## src/rtl/xbar_switch_matrix.sv

```systemverilog
// ---------------------------------------------------------------------------
// xbar_switch_matrix
//   2x2 crossbar datapath that sits behind the crossbar control FSM.
//   load/inaddr/outaddr fill a shadow routing table (one entry per slave).
//   cnfg commits the pending entries of idle slaves into the active routes.
//   Each committed route carries exactly one transaction from its master to
//   its slave. On completion the per-slave release pulse (ack1/ack2) goes
//   back to the control block.
//
// Ports
//   clk, reset         : clock, asynchronous active-low reset
//   load, cnfg         : shadow-capture / commit strobes from control
//   inaddr, outaddr    : master / slave index, sampled while load=1
//   ack1, ack2         : one-cycle release pulse for slave 0 / slave 1
//   mN_*  (N=0,1)      : master side (req/sel/we/addr/wdata in;
//                        rdata/ack/err out)
//   sK_*  (K=0,1)      : slave side (req/we/addr/wdata out; rdata/ack in)
//
// Optional feature macro: XBAR_TIMEOUT_EN
//   When defined, each slave has a BUSY-cycle counter. A slave that stays
//   BUSY for TIMEOUT cycles without acknowledging is force-completed:
//   rdata is 0 and mN_err pulses. When undefined, BUSY waits indefinitely
//   and mN_err is tied to 0.
// ---------------------------------------------------------------------------
module xbar_switch_matrix #(
    parameter int DATA_W  = 32,
    parameter int ADDR_W  = 16,
    parameter int TIMEOUT = 255
) (
    input  logic              clk,
    input  logic              reset,
    input  logic              load,
    input  logic              cnfg,
    input  logic              inaddr,
    input  logic              outaddr,
    output logic              ack1,
    output logic              ack2,
    input  logic              m0_req,
    input  logic              m0_sel,
    input  logic              m0_we,
    input  logic [ADDR_W-1:0] m0_addr,
    input  logic [DATA_W-1:0] m0_wdata,
    output logic [DATA_W-1:0] m0_rdata,
    output logic              m0_ack,
    output logic              m0_err,
    input  logic              m1_req,
    input  logic              m1_sel,
    input  logic              m1_we,
    input  logic [ADDR_W-1:0] m1_addr,
    input  logic [DATA_W-1:0] m1_wdata,
    output logic [DATA_W-1:0] m1_rdata,
    output logic              m1_ack,
    output logic              m1_err,
    output logic              s0_req,
    output logic              s0_we,
    output logic [ADDR_W-1:0] s0_addr,
    output logic [DATA_W-1:0] s0_wdata,
    input  logic [DATA_W-1:0] s0_rdata,
    input  logic              s0_ack,
    output logic              s1_req,
    output logic              s1_we,
    output logic [ADDR_W-1:0] s1_addr,
    output logic [DATA_W-1:0] s1_wdata,
    input  logic [DATA_W-1:0] s1_rdata,
    input  logic              s1_ack
);

    typedef enum logic [1:0] {ST_IDLE, ST_ROUTED, ST_BUSY, ST_DONE} slv_state_t;

    // Masters and slaves are gathered into arrays so the per-slave logic can be
    // written once and indexed by the route's source.
    logic [1:0]        m_req, m_sel, m_we;
    logic [ADDR_W-1:0] m_addr  [2];
    logic [DATA_W-1:0] m_wdata [2];
    logic [DATA_W-1:0] s_rdata [2];
    logic [1:0]        s_ack;

    assign m_req      = {m1_req, m0_req};
    assign m_sel      = {m1_sel, m0_sel};
    assign m_we       = {m1_we,  m0_we};
    assign m_addr[0]  = m0_addr;
    assign m_addr[1]  = m1_addr;
    assign m_wdata[0] = m0_wdata;
    assign m_wdata[1] = m1_wdata;
    assign s_rdata[0] = s0_rdata;
    assign s_rdata[1] = s1_rdata;
    assign s_ack      = {s1_ack, s0_ack};

    // Per-slave results, gathered back for the master-side OR and slave ports
    logic [1:0]        commit_k, done_k, busy_k, src_k, err_k, we_k;
    logic [DATA_W-1:0] cap_k   [2];
    logic [ADDR_W-1:0] addr_k  [2];
    logic [DATA_W-1:0] wdata_k [2];

    // Shadow table. Commit clears the entries it consumes. A load in the same
    // cycle is written afterwards, so it wins and stays pending.
    logic [1:0] sh_src_q, sh_vld_q;

    always_ff @(posedge clk or negedge reset) begin
        if (!reset) begin
            sh_src_q <= '0;
            sh_vld_q <= '0;
        end else begin
            sh_vld_q <= sh_vld_q & ~commit_k;
            if (load) begin
                sh_src_q[outaddr] <= inaddr;
                sh_vld_q[outaddr] <= 1'b1;
            end
        end
    end

    for (genvar k = 0; k < 2; k++) begin : g_slave
        slv_state_t        st_q, st_d;
        logic              src_q, hold_we_q, fire, to_hit;
        logic [ADDR_W-1:0] hold_addr_q;
        logic [DATA_W-1:0] hold_wdata_q, cap_q;

        assign commit_k[k] = cnfg && sh_vld_q[k] && (st_q == ST_IDLE);
        // Forward only a request from the routed master that targets this slave
        assign fire = (st_q == ST_ROUTED) && m_req[src_q] && (m_sel[src_q] == 1'(k));

`ifdef XBAR_TIMEOUT_EN
        localparam int CNT_W = $clog2(TIMEOUT + 1);
        logic [CNT_W-1:0] cnt_q;
        logic             err_q;

        // cnt_q holds the number of BUSY cycles already elapsed before the current one
        assign to_hit = (st_q == ST_BUSY) && !s_ack[k] && (cnt_q == CNT_W'(TIMEOUT - 1));

        always_ff @(posedge clk or negedge reset) begin
            if (!reset) begin
                cnt_q <= '0;
                err_q <= 1'b0;
            end else begin
                if (fire)
                    cnt_q <= '0;
                else if (st_q == ST_BUSY)
                    cnt_q <= cnt_q + 1'b1;
                if (st_q == ST_BUSY)
                    err_q <= to_hit;
            end
        end
        assign err_k[k] = err_q;
`else
        logic unused_timeout;
        assign unused_timeout = (TIMEOUT == 0);
        assign to_hit   = 1'b0;
        assign err_k[k] = 1'b0;
`endif

        always_comb begin
            st_d = st_q;
            case (st_q)
                ST_IDLE:   if (commit_k[k]) st_d = ST_ROUTED;
                ST_ROUTED: if (fire)        st_d = ST_BUSY;
                ST_BUSY:   if (s_ack[k] || to_hit) st_d = ST_DONE;
                ST_DONE:   st_d = ST_IDLE;
                default:   st_d = ST_IDLE;
            endcase
        end

        always_ff @(posedge clk or negedge reset) begin
            if (!reset)
                st_q <= ST_IDLE;
            else
                st_q <= st_d;
        end

        // Route, slave-side holding registers and captured read data
        always_ff @(posedge clk or negedge reset) begin
            if (!reset) begin
                src_q        <= 1'b0;
                hold_we_q    <= 1'b0;
                hold_addr_q  <= '0;
                hold_wdata_q <= '0;
                cap_q        <= '0;
            end else begin
                if (commit_k[k])
                    src_q <= sh_src_q[k];
                if (fire) begin
                    hold_we_q    <= m_we[src_q];
                    hold_addr_q  <= m_addr[src_q];
                    hold_wdata_q <= m_wdata[src_q];
                end
                if (st_q == ST_BUSY && s_ack[k])
                    cap_q <= s_rdata[k];
                else if (to_hit)
                    cap_q <= '0;
            end
        end

        assign done_k[k]  = (st_q == ST_DONE);
        assign busy_k[k]  = (st_q == ST_BUSY);
        assign src_k[k]   = src_q;
        assign cap_k[k]   = cap_q;
        assign we_k[k]    = hold_we_q;
        assign addr_k[k]  = hold_addr_q;
        assign wdata_k[k] = hold_wdata_q;
    end

    // Master responses: OR over DONE slaves routed from that master
    logic [1:0]        m_ack_v, m_err_v;
    logic [DATA_W-1:0] m_rd_v [2];

    always_comb begin
        m_ack_v   = '0;
        m_err_v   = '0;
        m_rd_v[0] = '0;
        m_rd_v[1] = '0;
        for (int k = 0; k < 2; k++) begin
            if (done_k[k]) begin
                m_ack_v[src_k[k]] = 1'b1;
                m_err_v[src_k[k]] = m_err_v[src_k[k]] | err_k[k];
                m_rd_v[src_k[k]]  = m_rd_v[src_k[k]] | cap_k[k];
            end
        end
    end

    assign m0_ack   = m_ack_v[0];
    assign m1_ack   = m_ack_v[1];
    assign m0_err   = m_err_v[0];
    assign m1_err   = m_err_v[1];
    assign m0_rdata = m_rd_v[0];
    assign m1_rdata = m_rd_v[1];
    assign ack1     = done_k[0];
    assign ack2     = done_k[1];

    assign s0_req   = busy_k[0];
    assign s1_req   = busy_k[1];
    assign s0_we    = we_k[0];
    assign s1_we    = we_k[1];
    assign s0_addr  = addr_k[0];
    assign s1_addr  = addr_k[1];
    assign s0_wdata = wdata_k[0];
    assign s1_wdata = wdata_k[1];

endmodule

```

## config.mk

```make
export PLATFORM = asap7
export DESIGN_NAME = xbar_switch_matrix
export DESIGN_NICKNAME = d
export VERILOG_FILES = /design/src/rtl/xbar_switch_matrix.sv
export SDC_FILE = /design/constraint.sdc
export NUM_CORES = 1
export LEC_CHECK = 0
export BUFFER_PORTS_ARGS = -buffer_cell BUFx2_ASAP7_75t_R
export CORE_MARGIN = 2
export CORE_UTILIZATION = 35
export CORNER = TC
export CTS_CLUSTER_DIAMETER = 40
export CTS_CLUSTER_SIZE = 14
export DETAILED_ROUTE_END_ITERATION = 8
export GPL_TIMING_DRIVEN = 0
export PLACE_DENSITY = 0.62
export SETUP_SLACK_MARGIN = 10.0
export SLEW_MARGIN = 30
export SYNTH_ARGS = -nofsm -noshare
export SYNTH_HDL_FRONTEND = slang
export SYNTH_SLANG_ARGS = --single-unit
```

## constraint.sdc

```tcl
# times in ps, capacitances in fF
create_clock -name clk -period 575 [get_ports clk]
set_input_delay 115 -clock clk [delete_from_list [all_inputs] [get_ports clk]]
set_output_delay 115 -clock clk [all_outputs]
set_load 10 [all_outputs]
```

# Word-level counts from Yosys, hierarchy flattened
# Index checks and enable logic that the tools add are counted.
# W data, S select, Z words.
dict set report op_classes {
  n_mux 62
  n_reduce_logical 19
  n_lt_le_gt_ge 10
  bitwise_logic 11
  n_eq_ne 12
}
# cell count
set op_table {}
lappend op_table {{$mux W32} 15}
lappend op_table {{$mux W64} 2}
lappend op_table {{$mux W16} 6}
lappend op_table {{$and A64 B64 Y64} 1}
lappend op_table {{$bwmux W64} 1}
lappend op_table {{$demux W32 S1} 2}
lappend op_table {{$or A32 B32 Y32} 2}
lappend op_table {{$mux W2} 11}
lappend op_table {{$mux W1} 18}
lappend op_table {{$pmux W2 S4} 2}
lappend op_table {{$logic_and A1 B1 Y1} 15}
lappend op_table {{$eq A2 B2 Y1 const B} 4}
lappend op_table {{$ne A2 B2 Y1 const B} 4}
lappend op_table {{$lt A1 B2 Y1 const B} 3}
lappend op_table {{$reduce_and A3 Y1} 2}
lappend op_table {{$and A2 B2 Y2} 2}
lappend op_table {{$bwmux W2} 2}
lappend op_table {{$eq A2 B1 Y1 const B} 2}
lappend op_table {{$ge A2 B2 Y1 const B} 2}
lappend op_table {{$logic_not A2 Y1} 2}
lappend op_table {{$lt A2 B1 Y1 const B} 2}
lappend op_table {{$ne A2 B1 Y1 const B} 2}
lappend op_table {{$not A1 Y2} 2}
lappend op_table {{$or A2 B2 Y2} 2}
lappend op_table {{4 further kinds} 8}
dict set report totals {
  register_bits 172
}

# Logic depth before layout (Yosys ltp)
dict set report depth {
  word_depth 13
  ltp_mapped 7
  depth_no_buf 4
}

# Least setup slack after synthesis
# Ideal clock, no wire load.
dict set report synth_timing {
  path_kind {register to output}
  startpoint {register g_slave[0].st_q[0]}
  endpoint {output port m0_ack}
  required_ps 460.0
  arrival_ps 279.5
  stages_incl_launch_ff 6
  path_slack_ps 180.5
  path_cell_list {DFFASRHQNx1 > BUFx3 > NOR2x1 > NAND2x1 > BUFx3 > NAND2x1}
}
dict set report synth_between {
  elab_chain_len 4
}
# element line_no
set synth_rtl {}
lappend synth_rtl {{from (decl)} 113} ;# slv_state_t st_q, st_d;
lappend synth_rtl {{from (signal assigned)} 166} ;# st_q <= st_d;
lappend synth_rtl {{$eq A2 B2 Y1 (*)} 192} ;# assign done_k[k] = (st_q == ST_DONE);
lappend synth_rtl {{via ack1} 36} ;# output logic ack1,
lappend synth_rtl {{$mux W2 (*)} 211} ;# if (done_k[k]) begin
lappend synth_rtl {{$or A2 B2 Y2 (no source line)} --}
lappend synth_rtl {{$mux W2 (*)} 211}
lappend synth_rtl {{to (decl)} 44} ;# output logic m0_ack,
# Mark *: on every way through the listed nets, which the timed path passes. The rest lies on a longest branch.

# Worst setup path after layout
dict set report layout_timing {
  startpoint {register g_slave[1].src_q}
  endpoint {output port m0_rdata[20]}
}
dict set report layout_between {
  elab_chain_len 7
}
# element line_no
set layout_rtl {}
lappend layout_rtl {{from (decl)} 114} ;# logic src_q, hold_we_q, fire, to_hit;
lappend layout_rtl {{from (signal assigned)} 179} ;# src_q <= sh_src_q[k];
lappend layout_rtl {{$not A1 Y2 (not written as such) (*)} 214} ;# m_rd_v[src_k[k]] = m_rd_v[src_k[k]] | cap_k[k];
lappend layout_rtl {{$ge A2 B2 Y1 (not written as such) (tied with other cells)} 214}
lappend layout_rtl {{$logic_and A1 B1 Y1 (not written as such) / $mux W32 (equally long branches)} 214}
lappend layout_rtl {{$mux W32 (not written as such)} 214}
lappend layout_rtl {{$demux W32 S1 / $or A32 B32 Y32 (equally long branches)} 214}
lappend layout_rtl {{$bwmux W64 (*)} 214}
lappend layout_rtl {{$mux W64 (*)} 211}
lappend layout_rtl {{to (decl)} 43} ;# output logic [DATA_W-1:0] m0_rdata,
# Mark *: on every way between the ends. The rest lies on a longest branch, timed or not. The select of a mux whose other input is x is not followed.

==> results.yml <==
sta:
  setup_viol: 0
  holdWs_ps: 24.2
  fin_skew_ps: 6.74
  post-route-min-period_ps: 509
  rsz0062_at_grt: "false"
  drv_slew: 0
  post-route-period-util: 0.886
  finalHoldViolCount: 0
  relSlewSlack: 0.496
  setup_slack_ps: 65.8
  tightest_slew_ps: 161
  fin_tns_setup_ps: 0
  fmax_mhz: 1960
placed_design:
  io_buffer_count: 341
  preCtsSetupSlack_ps: 163
  dp_hpwl_um: 3560
  place_congestion: 0.576
  numPlacedInstances: 1655
drt:
  vias: 11683
  m4_length_um: 651
  drt-pass1-iter-count: 4
  dr_wl_m3_um: 1900
  ant_nets: 0
  vias_per_cell: 6.93
  drc: 0
  wl_m2_um: 1600
  drt-total-wl_um: 4520
  drt-initial-drc-count: 272
  wl_per_cell_um: 2.68
floorplanning:
  initial_core_util: 0.358
  fp.dieW_um: 23.8
  rows: 72
  core_area_um2: 383
  fp.dieH_um: 23.8
  die_area_um2: 566
  io_pins: 344
cts:
  post_cts_resized: 0
  clk_path_buf_depth: 2
  postCtsSetupBuffers: 0
  htreeDepth: 4
  ctsRootBufferMaster: "BUFx4"
  numCtsBuffers: 17
  clock_latency_ps: 89
  clkSinkCount: 172
  cts_tree: "built"
  clk_pin_slew_ps: 20
  hold_buffers: 0
cells_and_area:
  seqCellArea_um2: 65.2
  nNetsFinal: 1704
  final_layout_size_suffix_gt1_frac: 0.430
  num_antenna_cells: 0
  fillCellCount: 2118
  fin_util: 0.469
  fin_cells: 1687
  multi_input_area_um2: 60.5
  area_delta_synth_final_pct: 31.2
pwr:
  p_sw_frac: 0.479
  cellPowerDensity_mw_per_mm2: 14700
  pwr-share-clk: 0.116
  ir_drop_mv: 3.42
  combPwrFrac: 0.595
  leakage_uw: 0.131
  p_int_uw: 1370
  power_frac_seq: 0.289
  power.switching_uw: 1260
worst_setup_path:
  critPathKind: "flop to output pin"
  r2r_end: "s1_addr[10]$_DFFE_PN0P_"
  ff2ff_path_depth: 7
  critPathMaxFanout: 10
  startpoint_type: "flop"
  reg2reg_from: "g_slave[1].src_q$_DFFE_PN0P_"
  critPathLaunch: "g_slave[1].src_q$_DFFE_PN0P_"
  cp-endpoint: "m0_rdata[20]"
  r2r_slack_ps: 250
  endpoint_kind: "output pin"
  cp.required_ps: 460
  worstPathArrival_ps: 394
synth:
  synth_area_leaders: "DFFASRHQNx1 48%, AO21x1 17%, OA21x2 7.6%, OAI22x1 6.9%, AND2x2 6.5%"
  netlist_instances: 996
  yosysUniqueCellTypes: 19
  netlist_area_um2: 137
  syn_area_per_cell_um2: 0.138
  seq_area_frac_synth: 0.475
  ys_ff_latch: 172
  synth_area_leader_cell: "DFFASRHQNx1"
  ys.warnings.count: 1
  yosysTopAreaCellShare: 0.475
grt:
  grt_pass1_wl_um: 6500
  grt_usage: 0.0939
  grt_max_degree: 66
  grt_pass1_vias: 10541
  overflow: 0
job:
  drv_cap: 0
min_path:
  holdCritPathClass: "primary input to asynchronous set/reset pin"
status:
  status: "completed"
-- per-layer routing --
layer | vias up | track usage
M2 | 6347 | 0.202
M5 | 2 | 0.0456
M6 | 0 | 0
M7 | - | 0
M3 | 872 | 0.167
M4 | 250 | 0.0533
M1 | 4212 | -
-- area by class of cell --
type / instances / share of cell area
Clock buffer: 22 / 0.0235
Buffer: 83 / 0.0362
Inverter: 111 / 0.0270
Clock inverter: 10 / 0.00535
Tap cell: 144 / 0.0233
Multi-Input combinational cell: 628 / 0.336
Timing Repair Buffer: 343 / 0.144
Sequential cell: 172 / 0.362
Tie cell: 174 / 0.0423
-- synth_stat cells, drive strengths merged --
cell	number
DFFASRHQN	172
NOR2	68
OR3	2
OAI22	65
AND3	6
NAND2	12
AO32	2
TIEHI	1
OAI21	2
BUF	83
AO21	266
AOI21	1
TIELO	1
AND2	102
INV	111
OA21	102
-- metrics by stage --
stage,power (µW),cell area (µm²)
final,2640,180
after detailed placement,2340,175
after global placement,2330,174
after floorplan,2020,145
after global routing,2720,180
after CTS,2650,180
-- flip-flops by register name (all words and copies together) (netlist names) --
signal,count
s0_addr,16
s0_we,1
s0_wdata,32
s1_wdata,32
s1_addr,16
g_slave.cap_q,64
sh_vld_q,2
s1_we,1
g_slave.st_q,4
sh_src_q,2
g_slave.src_q,2
-- critical path, cell delays in order, from the launching register on --
cell and delay [ps]:
DFFASRHQNx1 92, BUFx2 49, NAND2x1 43, BUFx2 53, OAI22x1 20, BUFx2 39
-- cell usage in the layout (no fill, tap or decap) --
master	Yosys	final
BUFx24	0	2
INVx1	111	111
OAI22x1	65	65
TIEHIx1	1	172
NAND2x1	10	10
AOI21x1	1	1
AND2x2	102	102
BUFx6f	4	4
INVx6	0	2
INVx5	0	4
OAI21x1	2	2
BUFx2	68	409
AO21x1	266	266
TIELOx1	1	2
BUFx4	0	1
NAND2x2	2	2
BUFx3	11	11
OR3x1	2	2
BUFx10	0	19
BUFx8	0	2
OA21x2	102	102
AND3x1	6	6
DFFASRHQNx1	172	172
INVx4	0	2
NOR2x1	68	68
INVx3	0	2
AO32x1	2	2
-- how the worst min path moves through the flow --
stage	startpoint	endpoint	slack [ps]
global route	reset	g_slave[1].cap_q[13]$_DFFE_PN0P_	19
detailed placement	sh_vld_q[1]$_DFF_PN0_	sh_vld_q[1]$_DFF_PN0_	57
global placement	sh_vld_q[1]$_DFF_PN0_	sh_vld_q[1]$_DFF_PN0_	56
finish	reset	g_slave[1].cap_q[13]$_DFFE_PN0P_	24
floorplan	sh_vld_q[1]$_DFF_PN0_	sh_vld_q[1]$_DFF_PN0_	55
CTS	reset	g_slave[1].cap_q[13]$_DFFE_PN0P_	26
-- logic make-up after synthesis --
kind of cell	share of synthesized area
AOI/OAI and AO/OA	0.319
buffers and inverters	0.0828
DFF	0.475
other	0.000638
and+or+nand+nor	0.122
-- power by group through the flow --
stage / Sequential [µW] / Combinational (µW) / Clock (µW)
final: 761 / 1570 / 306
after global routing: 771 / 1630 / 321
after CTS: 762 / 1580 / 310
after detailed placement: 770 / 1570 / 0
after global placement: 770 / 1560 / 0
after floorplan: 755 / 1270 / 0
Note: power is estimated with default switching activity, not from simulation.
